Note: the PDK is modified. The flow below ran on IHP SG13G2 with a modified .lib file, in which the cells' delays, pin capacitances and power were randomly rescaled. The results are therefore not those of the original IHP SG13G2. The other PDK files (.lef, .gds, wire RC) are unchanged.

--- src/rtl/niu_sio_pkg.sv ---
// Shared types and field positions for the SIO->NIU response receiver.
package niu_sio_pkg;

  localparam int unsigned RSP_TYPE_HI = 127;
  localparam int unsigned RSP_TYPE_LO = 122;
  localparam int unsigned TAG_HI      = 79;
  localparam int unsigned TAG_LO      = 64;
  localparam int unsigned BEATS       = 4;
  localparam int unsigned LANE_W      = 16;
  localparam int unsigned DATA_W      = 128;
  localparam int unsigned LANES       = DATA_W / LANE_W;

  typedef struct packed {
    logic [5:0]                rsp_type;
    logic [15:0]               tag;
    logic                      has_data;
    logic                      par_err;
    logic [BEATS*DATA_W-1:0]   data;
  } rsp_entry_t;

  typedef enum logic [0:0] {StIdle, StData} rcv_state_e;

  // Even parity per 16-bit lane.
  function automatic logic [LANES-1:0] lane_parity(input logic [DATA_W-1:0] d);
    logic [LANES-1:0] p;
    for (int i = 0; i < int'(LANES); i++) begin
      p[i] = ^d[i*LANE_W +: LANE_W];
    end
    return p;
  endfunction

endpackage

--- src/rtl/niu_sio_rsp_fifo.sv ---
// Completed-response queue; a push at full is accepted only when a pop happens in the same cycle.
module niu_sio_rsp_fifo
  import niu_sio_pkg::*;
#(
  parameter int unsigned DEPTH = 2,
  parameter int unsigned PTR_W = 1
) (
  input  logic       clk,
  input  logic       rst_l,
  input  logic       push,
  input  rsp_entry_t push_entry,
  input  logic       pop,
  output logic       full,
  output logic       empty,
  output rsp_entry_t head
);

  rsp_entry_t             mem_q [DEPTH];
  logic [PTR_W-1:0]       wr_ptr_q, rd_ptr_q;
  logic [PTR_W:0]         count_q, count_d;
  logic                   push_ok, pop_ok;

  assign empty   = (count_q == '0);
  assign full    = (count_q == (PTR_W+1)'(DEPTH));
  assign pop_ok  = pop & ~empty;
  assign push_ok = push & (~full | pop_ok);
  assign head    = mem_q[rd_ptr_q];

  always_comb begin
    count_d = count_q;
    unique case ({push_ok, pop_ok})
      2'b10:   count_d = count_q + 1'b1;
      2'b01:   count_d = count_q - 1'b1;
      default: count_d = count_q;
    endcase
  end

  always_ff @(posedge clk) begin
    if (!rst_l) begin
      wr_ptr_q <= '0;
      rd_ptr_q <= '0;
      count_q  <= '0;
    end else begin
      if (push_ok) wr_ptr_q <= wr_ptr_q + 1'b1;
      if (pop_ok)  rd_ptr_q <= rd_ptr_q + 1'b1;
      count_q <= count_d;
    end
  end

  // Storage needs no reset: head is qualified by empty at the top level.
  always_ff @(posedge clk) begin
    if (push_ok) mem_q[wr_ptr_q] <= push_entry;
  end

endmodule

--- src/rtl/niu_sio_rsp_rcv.sv ---
// NIU-side receiver for SIO outbound responses: framing, beat assembly, parity, and queueing.
module niu_sio_rsp_rcv
  import niu_sio_pkg::*;
#(
  parameter int unsigned DEPTH = 2,
  parameter int unsigned PTR_W = 1
) (
  input  logic                    iol2clk,
  input  logic                    rst_l,
  input  logic                    sio_niu_hdr_vld,
  input  logic                    sio_niu_datareq,
  input  logic [DATA_W-1:0]       sio_niu_data,
  input  logic [LANES-1:0]        sio_niu_parity,
  output logic                    rsp_vld,
  input  logic                    rsp_rdy,
  output logic [5:0]              rsp_type,
  output logic [15:0]             rsp_tag,
  output logic                    rsp_has_data,
  output logic [BEATS*DATA_W-1:0] rsp_data,
  output logic                    rsp_par_err,
  output logic                    proto_err,
  output logic                    ovf_err
);

  rcv_state_e                     state_q, state_d;
  logic [1:0]                     cnt_q, cnt_d;
  logic [5:0]                     type_q, type_d;
  logic [15:0]                    tag_q, tag_d;
  logic [BEATS-2:0][DATA_W-1:0]   beat_q, beat_d;
  logic                           par_q, par_d;
  logic                           proto_q, proto_d;
  logic                           ovf_q, ovf_d;

  logic                           take_hdr, lane_bad, push, pop, full, empty;
  rsp_entry_t                     push_entry, head;

  assign lane_bad = |(sio_niu_parity ^ lane_parity(sio_niu_data));
  assign pop      = rsp_vld & rsp_rdy;

  always_comb begin
    state_d    = state_q;
    cnt_d      = cnt_q;
    type_d     = type_q;
    tag_d      = tag_q;
    beat_d     = beat_q;
    par_d      = par_q;
    proto_d    = proto_q;
    take_hdr   = 1'b0;
    push       = 1'b0;
    push_entry = '0;

    unique case (state_q)
      StIdle: begin
        take_hdr = sio_niu_hdr_vld;
        if (!sio_niu_hdr_vld && sio_niu_datareq) proto_d = 1'b1;
      end
      StData: begin
        if (sio_niu_hdr_vld) begin
          // Header mid-packet: drop the partial packet and restart framing.
          proto_d  = 1'b1;
          take_hdr = 1'b1;
          state_d  = StIdle;
        end else if (cnt_q == 2'd3) begin
          push                = 1'b1;
          push_entry.rsp_type = type_q;
          push_entry.tag      = tag_q;
          push_entry.has_data = 1'b1;
          push_entry.par_err  = par_q | lane_bad;
          push_entry.data     = {sio_niu_data, beat_q[2], beat_q[1], beat_q[0]};
          state_d             = StIdle;
        end else begin
          beat_d[cnt_q] = sio_niu_data;
          par_d         = par_q | lane_bad;
          cnt_d         = cnt_q + 1'b1;
        end
      end
      default: state_d = StIdle;
    endcase

    if (take_hdr) begin
      if (sio_niu_datareq) begin
        type_d  = sio_niu_data[RSP_TYPE_HI:RSP_TYPE_LO];
        tag_d   = sio_niu_data[TAG_HI:TAG_LO];
        cnt_d   = '0;
        par_d   = 1'b0;
        state_d = StData;
      end else begin
        push                = 1'b1;
        push_entry.rsp_type = sio_niu_data[RSP_TYPE_HI:RSP_TYPE_LO];
        push_entry.tag      = sio_niu_data[TAG_HI:TAG_LO];
        state_d             = StIdle;
      end
    end
  end

  assign ovf_d = ovf_q | (push & full & ~pop);

  always_ff @(posedge iol2clk) begin
    if (!rst_l) begin
      state_q <= StIdle;
      cnt_q   <= '0;
      type_q  <= '0;
      tag_q   <= '0;
      beat_q  <= '0;
      par_q   <= 1'b0;
      proto_q <= 1'b0;
      ovf_q   <= 1'b0;
    end else begin
      state_q <= state_d;
      cnt_q   <= cnt_d;
      type_q  <= type_d;
      tag_q   <= tag_d;
      beat_q  <= beat_d;
      par_q   <= par_d;
      proto_q <= proto_d;
      ovf_q   <= ovf_d;
    end
  end

  niu_sio_rsp_fifo #(
    .DEPTH (DEPTH),
    .PTR_W (PTR_W)
  ) u_fifo (
    .clk        (iol2clk),
    .rst_l      (rst_l),
    .push       (push),
    .push_entry (push_entry),
    .pop        (pop),
    .full       (full),
    .empty      (empty),
    .head       (head)
  );

  assign rsp_vld      = ~empty;
  assign rsp_type     = rsp_vld ? head.rsp_type : '0;
  assign rsp_tag      = rsp_vld ? head.tag      : '0;
  assign rsp_has_data = rsp_vld & head.has_data;
  assign rsp_data     = rsp_vld ? head.data     : '0;
  assign rsp_par_err  = rsp_vld & head.par_err;
  assign proto_err    = proto_q;
  assign ovf_err      = ovf_q;

endmodule

--- config.mk ---
export PLATFORM = ihp-sg13g2
export DESIGN_NAME = niu_sio_rsp_rcv
export DESIGN_NICKNAME = d
export VERILOG_FILES = /design/src/rtl/niu_sio_pkg.sv /design/src/rtl/niu_sio_rsp_fifo.sv /design/src/rtl/niu_sio_rsp_rcv.sv
export SDC_FILE = /design/constraint.sdc
export NUM_CORES = 2
export LEC_CHECK = 0
export BUFFER_PORTS_ARGS = -buffer_cell sg13g2_buf_1
export CAP_MARGIN = 10
export CELL_PAD_IN_SITES_DETAIL_PLACEMENT = 1
export CELL_PAD_IN_SITES_GLOBAL_PLACEMENT = 1
export CORE_MARGIN = 20
export CORE_UTILIZATION = 47
export CTS_BUF_LIST = sg13g2_buf_8
export DETAILED_ROUTE_END_ITERATION = 8
export GPL_TIMING_DRIVEN = 0
export LIB_FILES = /design/modified/sg13g2_stdcell_typ_1p20V_25C.lib
export PLACE_DENSITY_LB_ADDON = 0.25
export SLEW_MARGIN = 30
export SYNTH_ARGS = -nofsm -noshare
export SYNTH_HDL_FRONTEND = slang
export SYNTH_SLANG_ARGS = --single-unit
export TNS_END_PERCENT = 100
--- constraint.sdc ---
create_clock -name iol2clk -period 1.69 [get_ports iol2clk]
set_input_delay 0.0845 -clock iol2clk [delete_from_list [all_inputs] [get_ports iol2clk]]
set_output_delay 0.0845 -clock iol2clk [all_outputs]
set_load 0.01 [all_outputs]
--- ihp-sg13g2_excerpts/config.mk ---
# Excerpt of ihp-sg13g2/config.mk
# The design's config.mk overrides what is set with ?=.
export DONT_USE_CELLS += \
sg13g2_lgcp_1 \
sg13g2_sighold \
sg13g2_slgcp_1 \
sg13g2_dfrbp_2
export CORE_MARGIN ?= 17.5
export PLACE_DENSITY ?= 0.65
export MIN_ROUTING_LAYER    ?= Metal2
export MAX_ROUTING_LAYER    ?= Metal5
--- ihp-sg13g2_excerpts/tech.lef ---
# Excerpt of ihp-sg13g2/lef/sg13g2_tech.lef
LAYER Metal2
  TYPE ROUTING ;
  DIRECTION VERTICAL ;
  PITCH 0.48 ;
  WIDTH 0.20 ;
END Metal2
LAYER Metal3
  TYPE ROUTING ;
  DIRECTION HORIZONTAL ;
  PITCH 0.42 ;
  WIDTH 0.20 ;
END Metal3
LAYER Metal4
  TYPE ROUTING ;
  DIRECTION VERTICAL ;
  PITCH 0.48 ;
  WIDTH 0.20 ;
END Metal4
LAYER Metal5
  TYPE ROUTING ;
  DIRECTION HORIZONTAL ;
  PITCH 0.42 ;
  WIDTH 0.20 ;
END Metal5
# Excerpt of ihp-sg13g2/lef/sg13g2_stdcell.lef
SITE CoreSite
  CLASS CORE ;
  SIZE 0.48 BY 3.78 ;
END CoreSite
--- ihp-sg13g2_excerpts/setRC.tcl ---
# Excerpt of ihp-sg13g2/setRC.tcl
# kohm/um and pF/um, for estimates until the routed wires are extracted.
set_layer_rc -layer Metal2 -resistance 2.53519E-03 -capacitance 1.69121E-04
set_layer_rc -layer Metal3 -resistance 1.54329E-03 -capacitance 1.82832E-04
set_layer_rc -layer Metal4 -resistance 6.31424E-04 -capacitance 1.66454E-04
set_layer_rc -layer Metal5 -resistance 6.84051E-04 -capacitance 8.57431E-05
set_wire_rc -signal -resistance 2.07259E-03 -capacitance 1.73072E-04
set_wire_rc -clock -resistance 2.48603E-03 -capacitance 1.44812E-04
--- ihp-sg13g2_excerpts/modified/cells.lib ---
/* modified .lib (not the original values) */
/* Excerpt of the modified library that the flow read. Cells: for some kinds of gate, the type with
   the most instances after synthesis. It also covers part of the worst setup path after synthesis.
   Delay tables are given for some arcs of that path, cut to the rows and columns near its slews and
   loads. Where several tables fit an arc's edges, the slowest sets its delay; tables that set no
   delay on this path are left out. Further tables are examples, with their first few index points
   only. Everything else is left out. */
/* /design/modified/sg13g2_stdcell_typ_1p20V_25C.lib (modified) */
library (sg13g2_stdcell_typ_1p20V_25C) {
  delay_model : table_lookup;
  capacitive_load_unit (1,pf);
  leakage_power_unit : "1pW";
  time_unit : "1ns";
  voltage_unit : "1V";
  nom_voltage : 1.2;
  power_lut_template (POWER_7x7ds1) {
    variable_1 : input_transition_time;
    variable_2 : total_output_net_capacitance;
  }
  lu_table_template (TIMING_DELAY_7x7ds1) {
    variable_1 : input_net_transition;
    variable_2 : total_output_net_capacitance;
  }
  power_lut_template (passive_POWER_7x1ds1) {
    variable_1 : input_transition_time;
  }
  cell (sg13g2_a21oi_1) {
    area : 9.072;
    cell_leakage_power : 66.3967;
    pin (Y) {
      direction : "output";
      function : "!((A1*A2)+B1)";
      timing () {
        related_pin : "A1";
        timing_sense : negative_unate;
        timing_type : combinational;
        cell_rise (TIMING_DELAY_7x7ds1) {
          index_1 ("0.0186, 0.0966, 0.174");
          index_2 ("0.001, 0.0234");
          values ( \
            "0.0487866, 0.185851", \
            "0.0755537, 0.219608", \
            "0.0902061, 0.24799" \
          );
        }
      }
    }
    pin (A1) {
      direction : "input";
      capacitance : 0.00370712;
    }
    pin (A2) {
      direction : "input";
      capacitance : 0.00375087;
    }
    pin (B1) {
      direction : "input";
      capacitance : 0.0035403;
    }
  }
  cell (sg13g2_and2_1) {
    area : 9.072;
    cell_leakage_power : 57.7962;
    pin (X) {
      direction : "output";
      function : "(A*B)";
    }
    pin (A) {
      direction : "input";
      capacitance : 0.00226288;
    }
    pin (B) {
      direction : "input";
      capacitance : 0.00225715;
    }
  }
  cell (sg13g2_and3_2) {
    area : 12.7008;
    pin (X) {
      direction : "output";
      function : "(A*B*C)";
      timing () {
        related_pin : "C";
        timing_sense : positive_unate;
        timing_type : combinational;
        cell_rise (TIMING_DELAY_7x7ds1) {
          index_1 ("0.0186, 0.0966, 0.174");
          index_2 ("0.001, 0.0468");
          values ( \
            "0.105009, 0.179694", \
            "0.130228, 0.205145", \
            "0.149449, 0.225411" \
          );
        }
      }
    }
    pin (A) {
      direction : "input";
      capacitance : 0.00227347;
    }
    pin (B) {
      direction : "input";
      capacitance : 0.00224632;
    }
    pin (C) {
      direction : "input";
      capacitance : 0.00224978;
    }
  }
  cell (sg13g2_buf_1) {
    area : 7.2576;
    cell_leakage_power : 59.5712;
    pin (X) {
      direction : "output";
      function : "A";
    }
    pin (A) {
      direction : "input";
      capacitance : 0.00228602;
    }
  }
  cell (sg13g2_buf_4) {
    area : 14.5152;
    pin (X) {
      direction : "output";
      function : "A";
      timing () {
        related_pin : "A";
        timing_sense : positive_unate;
        timing_type : combinational;
        cell_fall (TIMING_DELAY_7x7ds1) {
          index_1 ("0.0186, 0.0966");
          index_2 ("0.001, 0.0936, 0.156");
          values ( \
            "0.046209, 0.093718, 0.119924", \
            "0.0738854, 0.122141, 0.148462" \
          );
        }
      }
    }
    pin (A) {
      direction : "input";
      capacitance : 0.00373917;
    }
  }
  cell (sg13g2_dfrbpq_1) {
    area : 48.9888;
    cell_leakage_power : 393.097;
    pin (Q) {
      direction : "output";
      function : "IQ";
      timing () {
        related_pin : "CLK";
        timing_sense : non_unate;
        timing_type : rising_edge;
        cell_rise (TIMING_DELAY_7x7ds1) {
          index_1 ("0.0186, 0.0966");
          index_2 ("0.001, 0.0234, 0.039");
          values ( \
            "0.118797, 0.168383, 0.201303", \
            "0.147351, 0.197374, 0.230382" \
          );
        }
      }
    }
    pin (CLK) {
      direction : "input";
      capacitance : 0.00279738;
      internal_power () {
        rise_power (passive_POWER_7x1ds1) {
          index_1 ("0.0186, 0.0966");
          values ( \
            "0.0144713, 0.0139653" \
          );
        }
      }
    }
    pin (D) {
      direction : "input";
      capacitance : 0.00143382;
    }
    pin (RESET_B) {
      direction : "input";
      capacitance : 0.00513753;
    }
    ff (IQ,IQN) {
      clear : "RESET_B'";
      clocked_on : "CLK";
      next_state : "D";
    }
  }
  cell (sg13g2_inv_1) {
    area : 5.4432;
    cell_leakage_power : 35.2818;
    pin (Y) {
      direction : "output";
      function : "!(A)";
      timing () {
        related_pin : "A";
        timing_sense : negative_unate;
        timing_type : combinational;
        cell_rise (TIMING_DELAY_7x7ds1) {
          index_1 ("0.0186, 0.0966");
          index_2 ("0.001, 0.0234");
          values ( \
            "0.0213873, 0.0882928", \
            "0.0414267, 0.132474" \
          );
        }
      }
    }
    pin (A) {
      direction : "input";
      capacitance : 0.00275275;
    }
  }
  cell (sg13g2_mux2_1) {
    area : 18.144;
    cell_leakage_power : 133.023;
    pin (X) {
      direction : "output";
      function : "(!S*A0)+(S*A1)";
      timing () {
        related_pin : "A0";
        timing_sense : positive_unate;
        timing_type : combinational;
        cell_rise (TIMING_DELAY_7x7ds1) {
          index_1 ("0.0186, 0.0966, 0.174");
          index_2 ("0.001, 0.0234");
          values ( \
            "0.0832059, 0.157582", \
            "0.120608, 0.195335", \
            "0.14606, 0.221728" \
          );
        }
      }
    }
    pin (A0) {
      direction : "input";
      capacitance : 0.00264152;
    }
    pin (A1) {
      direction : "input";
      capacitance : 0.00274038;
    }
    pin (S) {
      direction : "input";
      capacitance : 0.00479779;
    }
  }
  cell (sg13g2_nand2_1) {
    area : 7.2576;
    cell_leakage_power : 43.8726;
    pin (Y) {
      direction : "output";
      function : "!(A*B)";
      timing () {
        related_pin : "B";
        timing_sense : negative_unate;
        timing_type : combinational;
        cell_rise (TIMING_DELAY_7x7ds1) {
          index_1 ("0.0186, 0.0966");
          index_2 ("0.001, 0.0234, 0.039");
          values ( \
            "0.0238312, 0.0812133, 0.120182", \
            "0.0470129, 0.120126, 0.160212" \
          );
        }
      }
      internal_power () {
        related_pin : "B";
        rise_power (POWER_7x7ds1) {
          index_1 ("0.0186, 0.0966, 0.174");
          index_2 ("0.001, 0.0234, 0.039");
          values ( \
            "0.00278132, 0.00299168, 0.00295649", \
            "0.0025638, 0.00279759, 0.002805", \
            "0.00272968, 0.00270966, 0.00276257" \
          );
        }
      }
    }
    pin (A) {
      direction : "input";
      capacitance : 0.00363627;
    }
    pin (B) {
      direction : "input";
      capacitance : 0.00375243;
    }
  }
  cell (sg13g2_nor2_1) {
    area : 7.2576;
    cell_leakage_power : 40.6325;
    pin (Y) {
      direction : "output";
      function : "!(A+B)";
    }
    pin (A) {
      direction : "input";
      capacitance : 0.00310149;
    }
    pin (B) {
      direction : "input";
      capacitance : 0.00297744;
    }
  }
  cell (sg13g2_nor2b_2) {
    area : 12.7008;
    pin (Y) {
      direction : "output";
      function : "!(A+!B_N)";
      timing () {
        related_pin : "B_N";
        timing_sense : positive_unate;
        timing_type : combinational;
        cell_rise (TIMING_DELAY_7x7ds1) {
          index_1 ("0.0186, 0.0966, 0.174");
          index_2 ("0.001, 0.0468");
          values ( \
            "0.0832707, 0.226821", \
            "0.123579, 0.267255", \
            "0.15034, 0.294856" \
          );
        }
      }
    }
    pin (A) {
      direction : "input";
      capacitance : 0.00578508;
    }
    pin (B_N) {
      direction : "input";
      capacitance : 0.00273408;
    }
  }
  cell (sg13g2_o21ai_1) {
    area : 9.072;
    cell_leakage_power : 79.7832;
    pin (Y) {
      direction : "output";
      function : "!((A1+A2)*B1)";
      timing () {
        related_pin : "B1";
        timing_sense : negative_unate;
        timing_type : combinational;
        when : "(!A1 * A2)";
        cell_fall (TIMING_DELAY_7x7ds1) {
          index_1 ("0.0186, 0.0966, 0.174");
          index_2 ("0.001, 0.0234, 0.039");
          values ( \
            "0.0308378, 0.126675, 0.191582", \
            "0.0518319, 0.166554, 0.232437", \
            "0.0629801, 0.200645, 0.270997" \
          );
        }
      }
      internal_power () {
        related_pin : "B1";
        rise_power (POWER_7x7ds1) {
          index_1 ("0.0186, 0.0966");
          index_2 ("0.001, 0.0234");
          values ( \
            "0.00181245, 0.00236207", \
            "0.00164831, 0.00210947" \
          );
        }
      }
    }
    pin (A1) {
      direction : "input";
      capacitance : 0.00407958;
    }
    pin (A2) {
      direction : "input";
      capacitance : 0.00404213;
    }
    pin (B1) {
      direction : "input";
      capacitance : 0.00388365;
    }
  }
  cell (sg13g2_or2_1) {
    area : 9.072;
    cell_leakage_power : 42.5112;
    pin (X) {
      direction : "output";
      function : "(A+B)";
      timing () {
        related_pin : "A";
        timing_sense : positive_unate;
        timing_type : combinational;
        cell_rise (TIMING_DELAY_7x7ds1) {
          index_1 ("0.0186, 0.0966");
          index_2 ("0.001, 0.0234, 0.039");
          values ( \
            "0.0518574, 0.112554, 0.152512", \
            "0.086048, 0.147226, 0.187233" \
          );
        }
      }
    }
    pin (A) {
      direction : "input";
      capacitance : 0.00274031;
    }
    pin (B) {
      direction : "input";
      capacitance : 0.0025498;
    }
  }
  cell (sg13g2_tiehi) {
    area : 7.2576;
    cell_leakage_power : 37.1623;
    pin (L_HI) {
      direction : "output";
      function : "1";
    }
  }
  cell (sg13g2_xnor2_1) {
    area : 14.5152;
    cell_leakage_power : 87.6452;
    pin (Y) {
      direction : "output";
      function : "!(A^B)";
      timing () {
        related_pin : "A";
        timing_sense : non_unate;
        timing_type : combinational;
        cell_rise (TIMING_DELAY_7x7ds1) {
          index_1 ("0.0186, 0.0966");
          index_2 ("0.001, 0.0234");
          values ( \
            "0.0489565, 0.167773", \
            "0.073744, 0.196725" \
          );
        }
      }
    }
    pin (A) {
      direction : "input";
      capacitance : 0.00725211;
    }
    pin (B) {
      direction : "input";
      capacitance : 0.00656392;
    }
  }
}
(results with the modified .lib)
# Word-level counts from Yosys, hierarchy flattened
# Memory sizes are Yosys's and may differ from the RTL's. A register that Yosys moved wholly into a read port is not among the register bits.
# Index checks and enable logic that the tools add are counted.
# Widths: inputs -> output; s select.
[totals] out_inout_bits=539 wordCells=102 mem_count=1 regBits=416 in_bits=141 ram_bits=1072
[mem_list] memory="u_fifo.mem_q" words=2 word_bits=536 rd=1 rd_ports_with_merged_regs=1 write_ports=1 line="niu_sio_rsp_fifo.sv:18" rtl="rsp_entry_t mem_q [DEPTH];"
[classes] addsub=5 n_mux=41 magnitude_cmp=2 n_reduce_logical=17 n_eq_ne=6 bitwise=17
[op_table] cell="$mux 536" n=3
[op_table] cell="$mux 512" n=1
[op_table] cell="$bwmux 384" n=1
[op_table] cell="$demux 128 s2" n=1
[op_table] cell="$mux 128" n=1
[op_table] cell="$reduce_xor 16->1" n=8
[op_table] cell="$mux 22" n=2
[op_table] cell="$mux 1" n=22
[op_table] cell="$mux 16" n=1
[op_table] cell="$mux 2" n=5
[op_table] cell="$reduce_or 8->1" n=1
[op_table] cell="$xor 8x8->8" n=1
[op_table] cell="$and 1x1->1" n=7
[op_table] cell="$eq 2x2->1 const B" n=3
[op_table] cell="$mux 6" n=1
[op_table] cell="$not 1->1" n=6
[op_table] cell="$add 2x1->2 const B" n=2
[op_table] cell="$ne 2x2->1 const B" n=2
[op_table] cell="$pmux 1 s2" n=2
[op_table] cell="$pmux 2 s2" n=1
[op_table] cell="$reduce_and 2->1" n=2
[op_table] cell="$lt 2x3->1 const B" n=1
[op_table] cell="$or 1x1->1" n=3
[op_table] cell="$reduce_and 3->1" n=1
[op_table] cell="other kinds (8)" n=10

# Logic depth before layout (Yosys ltp)
[depth] depth_word=9 depth_mapped=14 ltp_nobuf=8

# Hierarchy
# From an unflattened synthesis, not the netlist that was laid out.
[unflattened] hier_cells=5728 hier_area_um2=134994.1
[modules_own_cells] mod="niu_sio_rsp_fifo" seq_area_each_um2=52760.9 cells_each=2901 area_per_inst_um2=88277.8 n_inst=1
[modules_own_cells] mod="niu_sio_rsp_rcv" seq_area_each_um2=20183.4 cells_each=2827 area_per_inst_um2=46716.3 n_inst=1

# Least setup slack after synthesis
# No wires, ideal clock.
[synth_path] path_kind="register -> register" from="register state_q" to="memory u_fifo.mem_q[1][522] (netlist name)" path_slack_ns=0.568 stages_incl_launch_ff=15 n_path_buf=7 t_required_ns=1.595 setup_ns=0.095 synth_period_minus_slack_ns=1.122 arrival_ns=1.027 cell_sequence="dfrbpq_1 buf_8 nor2b_2 and3_2 buf_8 nor2_2 buf_8 nor2_2 nand2_1 buf_4 buf_16 buf_16 buf_16 nand2_1 o21ai_1"
[synth_between] elab_chain_len=6 word_cells_on_any_way=11 cone_classes="9 x mux; 2 x bitwise"
[synth_lines] item="from (decl)" line="niu_sio_rsp_rcv.sv:25" rtl="rcv_state_e state_q, state_d;"
[synth_lines] item="from (signal assigned)" line="niu_sio_rsp_rcv.sv:100" rtl="state_q <= StIdle;"
[synth_lines] item="from (signal assigned)" line="niu_sio_rsp_rcv.sv:109" rtl="state_q <= state_d;"
[synth_lines] item="$not 1->1 / $mux 1 (equally long branches)"
[synth_lines] item="$pmux 1 s2 / $mux 1 (equally long branches)" line="niu_sio_rsp_rcv.sv:52, niu_sio_rsp_rcv.sv:81"
[synth_lines] item="$mux 1" line="niu_sio_rsp_rcv.sv:80" rtl="if (take_hdr) begin"
[synth_lines] item="$and 1x1->1" line="niu_sio_rsp_fifo.sv:26" rtl="assign push_ok = push & (~full | pop_ok);"
[synth_lines] item="$mux 1" line="niu_sio_rsp_fifo.sv:52" rtl="if (push_ok) mem_q[wr_ptr_q] <= push_entry;"
[synth_lines] item="$mux 1 (implied by the code)" line="niu_sio_rsp_fifo.sv:52"
[synth_lines] item="to (decl)" line="niu_sio_rsp_fifo.sv:18"
# Parallel ways exist; a longest one is shown, timed or not.

# Final worst setup path
[layout_path] from="input port sio_niu_data[38]" to="memory u_fifo.mem_q[1][512] (netlist name)"
[layout_between] elab_chain_len=7
[layout_lines] item="from (decl)" line="niu_sio_rsp_rcv.sv:12" rtl="input logic [DATA_W-1:0] sio_niu_data,"
[layout_lines] item="$reduce_xor 16->1" line="niu_sio_pkg.sv:27" rtl="p[i] = ^d[i*LANE_W +: LANE_W];"
[layout_lines] item="$xor 8x8->8" line="niu_sio_rsp_rcv.sv:37" rtl="assign lane_bad = |(sio_niu_parity ^ lane_parity(sio_niu_data));"
[layout_lines] item="$reduce_or 8->1" line="niu_sio_rsp_rcv.sv:37"
[layout_lines] item="$or 1x1->1" line="niu_sio_rsp_rcv.sv:68" rtl="push_entry.par_err = par_q | lane_bad;"
[layout_lines] item="$mux 536" line="niu_sio_rsp_rcv.sv:63" rtl="end else if (cnt_q == 2'd3) begin"
[layout_lines] item="$mux 536" line="niu_sio_rsp_rcv.sv:58" rtl="if (sio_niu_hdr_vld) begin"
[layout_lines] item="$mux 536" line="niu_sio_rsp_rcv.sv:52" rtl="unique case (state_q)"
# No other way between the ends.

# Use of the excerpt's cells after synthesis
[synth_cell_usage] lib_cell="nand2_1" n=2091 total_area_um2=15175.6
[synth_cell_usage] lib_cell="dfrbpq_1" n=1489 total_area_um2=72944.3
[synth_cell_usage] lib_cell="o21ai_1" n=1076 total_area_um2=9761.5
[synth_cell_usage] lib_cell="a21oi_1" n=824 total_area_um2=7475.3
[synth_cell_usage] lib_cell="buf_1" n=379 total_area_um2=2750.6
[synth_cell_usage] lib_cell="and2_1" n=132 total_area_um2=1197.5
[synth_cell_usage] lib_cell="mux2_1" n=128 total_area_um2=2322.4
[synth_cell_usage] lib_cell="xnor2_1" n=110 total_area_um2=1596.7
[synth_cell_usage] lib_cell="buf_4" n=83 total_area_um2=1204.8
[synth_cell_usage] lib_cell="nor2_1" n=9 total_area_um2=65.3
[synth_cell_usage] lib_cell="inv_1" n=8 total_area_um2=43.5
[synth_cell_usage] lib_cell="and3_2" n=1 total_area_um2=12.7
[synth_cell_usage] lib_cell="nor2b_2" n=1 total_area_um2=12.7
[synth_cell_usage] lib_cell="or2_1" n=1 total_area_um2=9.1
[synth_cell_usage] lib_cell="tiehi" n=1 total_area_um2=7.3
[synth_cell_usage] lib_cell="types not in the excerpt (16)" n=1501 total_area_um2=20795.8
[synth_cell_usage] lib_cell="all cells" n=7834 total_area_um2=135375.2

# Worst setup path after synthesis, arc by arc
# No wires, ideal clock.
[synth_launch] path_kind="register -> register" launch_clock_arrival_ns=0.0000
[synth_path_arcs] lib_cell="dfrbpq_1" pins="CLK -> Q" edges="rise -> rise" input_transition_ns=0.0000 fanout=1 load_cap_pF=0.0088 arc_delay_ns=0.1292 out_arrival_ns=0.1292
[synth_path_arcs] lib_cell="buf_8" pins="A -> X" edges="rise -> rise" input_transition_ns=0.0358 fanout=6 load_cap_pF=0.0214 arc_delay_ns=0.0534 out_arrival_ns=0.1826
[synth_path_arcs] lib_cell="nor2b_2" pins="B_N -> Y" edges="rise -> rise" input_transition_ns=0.0185 fanout=2 load_cap_pF=0.0062 arc_delay_ns=0.0995 out_arrival_ns=0.2822
[synth_path_arcs] lib_cell="and3_2" pins="C -> X" edges="rise -> rise" input_transition_ns=0.0473 fanout=1 load_cap_pF=0.0088 arc_delay_ns=0.1270 out_arrival_ns=0.4092
[synth_path_arcs] lib_cell="buf_8" pins="A -> X" edges="rise -> rise" input_transition_ns=0.0380 fanout=4 load_cap_pF=0.0213 arc_delay_ns=0.0542 out_arrival_ns=0.4634
[synth_path_arcs] lib_cell="nor2_2" pins="A -> Y" edges="rise -> fall" input_transition_ns=0.0185 fanout=1 load_cap_pF=0.0085 arc_delay_ns=0.0347 out_arrival_ns=0.4980
[synth_path_arcs] lib_cell="buf_8" pins="A -> X" edges="fall -> fall" input_transition_ns=0.0264 fanout=6 load_cap_pF=0.0251 arc_delay_ns=0.0557 out_arrival_ns=0.5538
[synth_path_arcs] lib_cell="nor2_2" pins="A -> Y" edges="fall -> rise" input_transition_ns=0.0187 fanout=3 load_cap_pF=0.0134 arc_delay_ns=0.0810 out_arrival_ns=0.6347
[synth_path_arcs] lib_cell="nand2_1" pins="B -> Y" edges="rise -> fall" input_transition_ns=0.0807 fanout=1 load_cap_pF=0.0036 arc_delay_ns=0.0599 out_arrival_ns=0.6946
[synth_path_arcs] lib_cell="buf_4" pins="A -> X" edges="fall -> fall" input_transition_ns=0.0356 fanout=4 load_cap_pF=0.0410 arc_delay_ns=0.0728 out_arrival_ns=0.7674
[synth_path_arcs] lib_cell="buf_16" pins="A -> X" edges="fall -> fall" input_transition_ns=0.0340 fanout=7 load_cap_pF=0.1185 arc_delay_ns=0.0676 out_arrival_ns=0.8351
[synth_path_arcs] lib_cell="buf_16" pins="A -> X" edges="fall -> fall" input_transition_ns=0.0283 fanout=7 load_cap_pF=0.1185 arc_delay_ns=0.0656 out_arrival_ns=0.9007
[synth_path_arcs] lib_cell="buf_16" pins="A -> X" edges="fall -> fall" input_transition_ns=0.0282 fanout=10 load_cap_pF=0.0657 arc_delay_ns=0.0586 out_arrival_ns=0.9594
[synth_path_arcs] lib_cell="nand2_1" pins="B -> Y" edges="fall -> rise" input_transition_ns=0.0210 fanout=1 load_cap_pF=0.0040 arc_delay_ns=0.0323 out_arrival_ns=0.9916
[synth_path_arcs] lib_cell="o21ai_1" pins="B1 -> Y" edges="rise -> fall" input_transition_ns=0.0270 fanout=1 load_cap_pF=0.0014 arc_delay_ns=0.0350 out_arrival_ns=1.0267
[synth_capture] arrival_ns=1.0267 t_required_ns=1.5948 path_slack_ns=0.5681

(results with the modified .lib)
==> metrics.txt <==
Final HPWL DP 318.3 mm; ANT nets after route 0; Placed Instances 10420; Max Clock Skew 13.26 ps; Synth Area per Inst 17.28 sq um; flop-to-flop setup slack 130 ps; Post-Syn Area 135400 sq um; Max transition margin 79.68%; Max Transition Viols Final 0; final cell count without fillers 10800; clk sink count 1489; Worst-path clk slew 20 ps; FF+latch area 72940 sq um; Crit. Startpoint sio_niu_data[38]; gr usage total 15.11%; R2R Path Start state_q; Nets 10930; GRT Residual Overflow 0; register area share after synthesis 53.88%; Num CTS Buffers 236; CTS Buffer Depth 4; fillers 19000; hold slack 81.43 ps; Clock Latency Late Sink 360 ps; Port-buffer cells 547; Worst R2R Path Depth 15; Top FF cell, synth dfrbpq_1; violated checks fanout limit; Area Growth Syn to Fin 20.84%; Startpoint Class input port; Ys Warns 1; die height 576.7 um; Worst Setup End Kind flop; Final Setup Violations 0; max cap viols 0; drt pass-1 iters 5; worst-case vdd ir drop 0.02534 V; Setup CP Type input port to flop; drt total wl 404.9 mm; FF-to-FF End u_fifo.mem_q[1][533]; starting density of the core 47.37%; die width 576.7 um; number of H-tree levels 5; clock root buffer buf_8; pin count of the biggest net entering global routing 17; Worst Path Arrival 1890 ps; library cells used by synthesis 31; DIE AREA 332600 sq um; first-pass GRT wire length 568.0 mm; core footprint 285800 sq um; Final Hold Viols 0; crit path capture u_fifo.mem_q[1][512]; Well-Tap Cells 0; area of the multi-input gates 50050 sq um; Slew @ Worst Pin 509.6 ps; Final Core Density 57.24%; leak pwr 4752 nW; initial antenna violation count 15; PD cells 578.9 nW/um^2; vias in the first global route 64950; Syn Inst Count 7834; Crit Path Max Fanout 5; io pins 680; share of layout cells above drive strength 1 11.65%; outcome finished, violations left; max-fanout violation count 1; Final Cycle Share 97.01%; Starting DRT DRC Count 3845; Yosys reg bits 1489; GPL Wtd Cong 0.5597; WP data required 1940 ps; row cnt 141; via-per-instance ratio 5.866; fmax 0.6099 GHz; Routed WL per cell 37.50 um; worst hold path class input port to flop; Residual DRC 0; Tmin final 1639 ps; setup TNS 0 ps; via count 63340; CTS tree done
## stage by stage
stage / worst slack, ps / total power [mW] / instance area (sq um)
after floorplan: 568.1 / 67.18 / 146200
after global placement: -125.6 / 68.69 / 150100
after detailed placement: -179.5 / 69.16 / 154100
after CTS: -61.53 / 94.39 / 163000
after global routing: -0.3287 / 96.23 / 163600
final: 50.51 / 94.70 / 163600
## layout by cell type (no fill, tap or decap), types with 20 or more instances in the layout
cell type / synthesis / final
buf_2: 99 / 192
and2_1: 132 / 132
nand2_2: 314 / 314
buf_8: 62 / 324
o21ai_1: 1076 / 1076
nand3_1: 24 / 24
nand2_1: 2091 / 2091
tiehi: 1 / 1489
dfrbpq_1: 1489 / 1489
buf_4: 83 / 107
buf_1: 379 / 1338
nand2b_1: 795 / 795
a21oi_2: 0 / 161
a21oi_1: 824 / 663
xor2_1: 20 / 20
mux2_1: 128 / 128
xnor2_1: 110 / 110
buf_16: 152 / 152
dlygate4sd3_1: 0 / 126
a22oi_1: 22 / 22
## cell usage after synthesis, types with 2 or more instances
library cell  instances  area, sq um
buf_1               379         2751
nor3_2                2        32.66
nor3_1                4        36.29
xnor2_1             110         1597
nand3_1              24        217.7
buf_2                99        898.1
dfrbpq_1           1489        72940
nand2b_1            795         7212
o21ai_1            1076         9761
nand2_2             314         3418
buf_4                83         1205
and2_1              132         1198
a22oi_1              22        238.7
inv_1                 8        43.55
nor2_2                2        21.77
mux2_1              128         2322
a21oi_1             824         7475
nand2_1            2091        15180
nor2_1                9        65.32
buf_8                62         1462
xor2_1               20        290.3
buf_16              152         6895
## registers in the layout, summed over array words and instances (netlist names), named ones only
register         flops
beat_q             384
state_q              1
proto_err            1
tag_q               16
par_q                1
type_q               6
u_fifo.rd_ptr_q      1
ovf_err              1
u_fifo.mem_q      1072
u_fifo.wr_ptr_q      1
cnt_q                2
u_fifo.count_q       2
## area by class of cell
type / instances / share of cell area, %
multi-input combinational: 5561 / 30.59
sequential: 1489 / 44.59
tie: 1489 / 6.606
buffer: 772 / 8.265
timing repair buffer: 1233 / 6.405
clock buffer: 243 / 3.504
antenna: 1 / 0.003327
clock inverter: 1 / 0.003327
inverter: 8 / 0.02662
## how the worst min path moves through the flow
| stage | from | endpoint | slack [ps] | cells after the start |
|---|---|---|---|---|
| 2_1_floorplan | u_fifo.mem_q[1][510] | u_fifo.mem_q[1][510] | 220 | 2 |
| 3_3_place_gp | u_fifo.mem_q[1][287] | u_fifo.mem_q[1][287] | 220 | 2 |
| 3_5_place_dp | u_fifo.mem_q[1][194] | u_fifo.mem_q[1][194] | 230 | 2 |
| 4_1_cts | sio_niu_data[77] | beat_q[333] | 9 | 3 |
| 5_1_grt | sio_niu_data[33] | beat_q[289] | 6 | 3 |
| 6_report | sio_niu_data[46] | beat_q[46] | 80 | 4 |
## worst max-delay path, cell delays in order
cell and delay (ps):
dlygate4sd3_1 250, buf_1 170, xnor2_1 140, xnor2_1 120, xnor2_1 110, xnor2_1 310, nor4_2 350, and4_1 210
buf_8 60, o21ai_1 70
## where the power goes
part / switching [mW] / internal, mW
registers: 0.0920 / 63.0
clock network: 9.44 / 16.0
logic: 3.49 / 2.74
total: 13.0 / 81.7
## layer usage
layer / routed length (um) / global-route usage, % / part of all wire [%]
Metal2: 212300 / 37.16 / 52
Metal3: 174900 / 23.74 / 43
Metal4: 17350 / 0.8372 / 4.3
Metal5: 302 / 0 / 0.075
## repair_timing
action                     CTS  global route
hold buffers               128             7
setup endpoints to repair  528           567
hold endpoints to repair   623            22
setup buffers                0             4
pin swaps                    5            18
gates resized for setup    262           105
## kinds of logic (layout without fill, tap and decap cells)
kind of cell / after synthesis / count (layout) / share of synthesized area (%)
AO/OA/AOI/OAI: 1923 / 1923 / 12.92
XOR/XNOR: 130 / 130 / 1.394
buffers and inverters: 783 / 2257 / 9.791
flip-flops: 1489 / 1489 / 53.88
multiplexers: 128 / 128 / 1.716
other: 1 / 1490 / 0.005361
AND/OR/NAND/NOR: 3380 / 3380 / 20.29
Power figures use the tool's default switching activity.
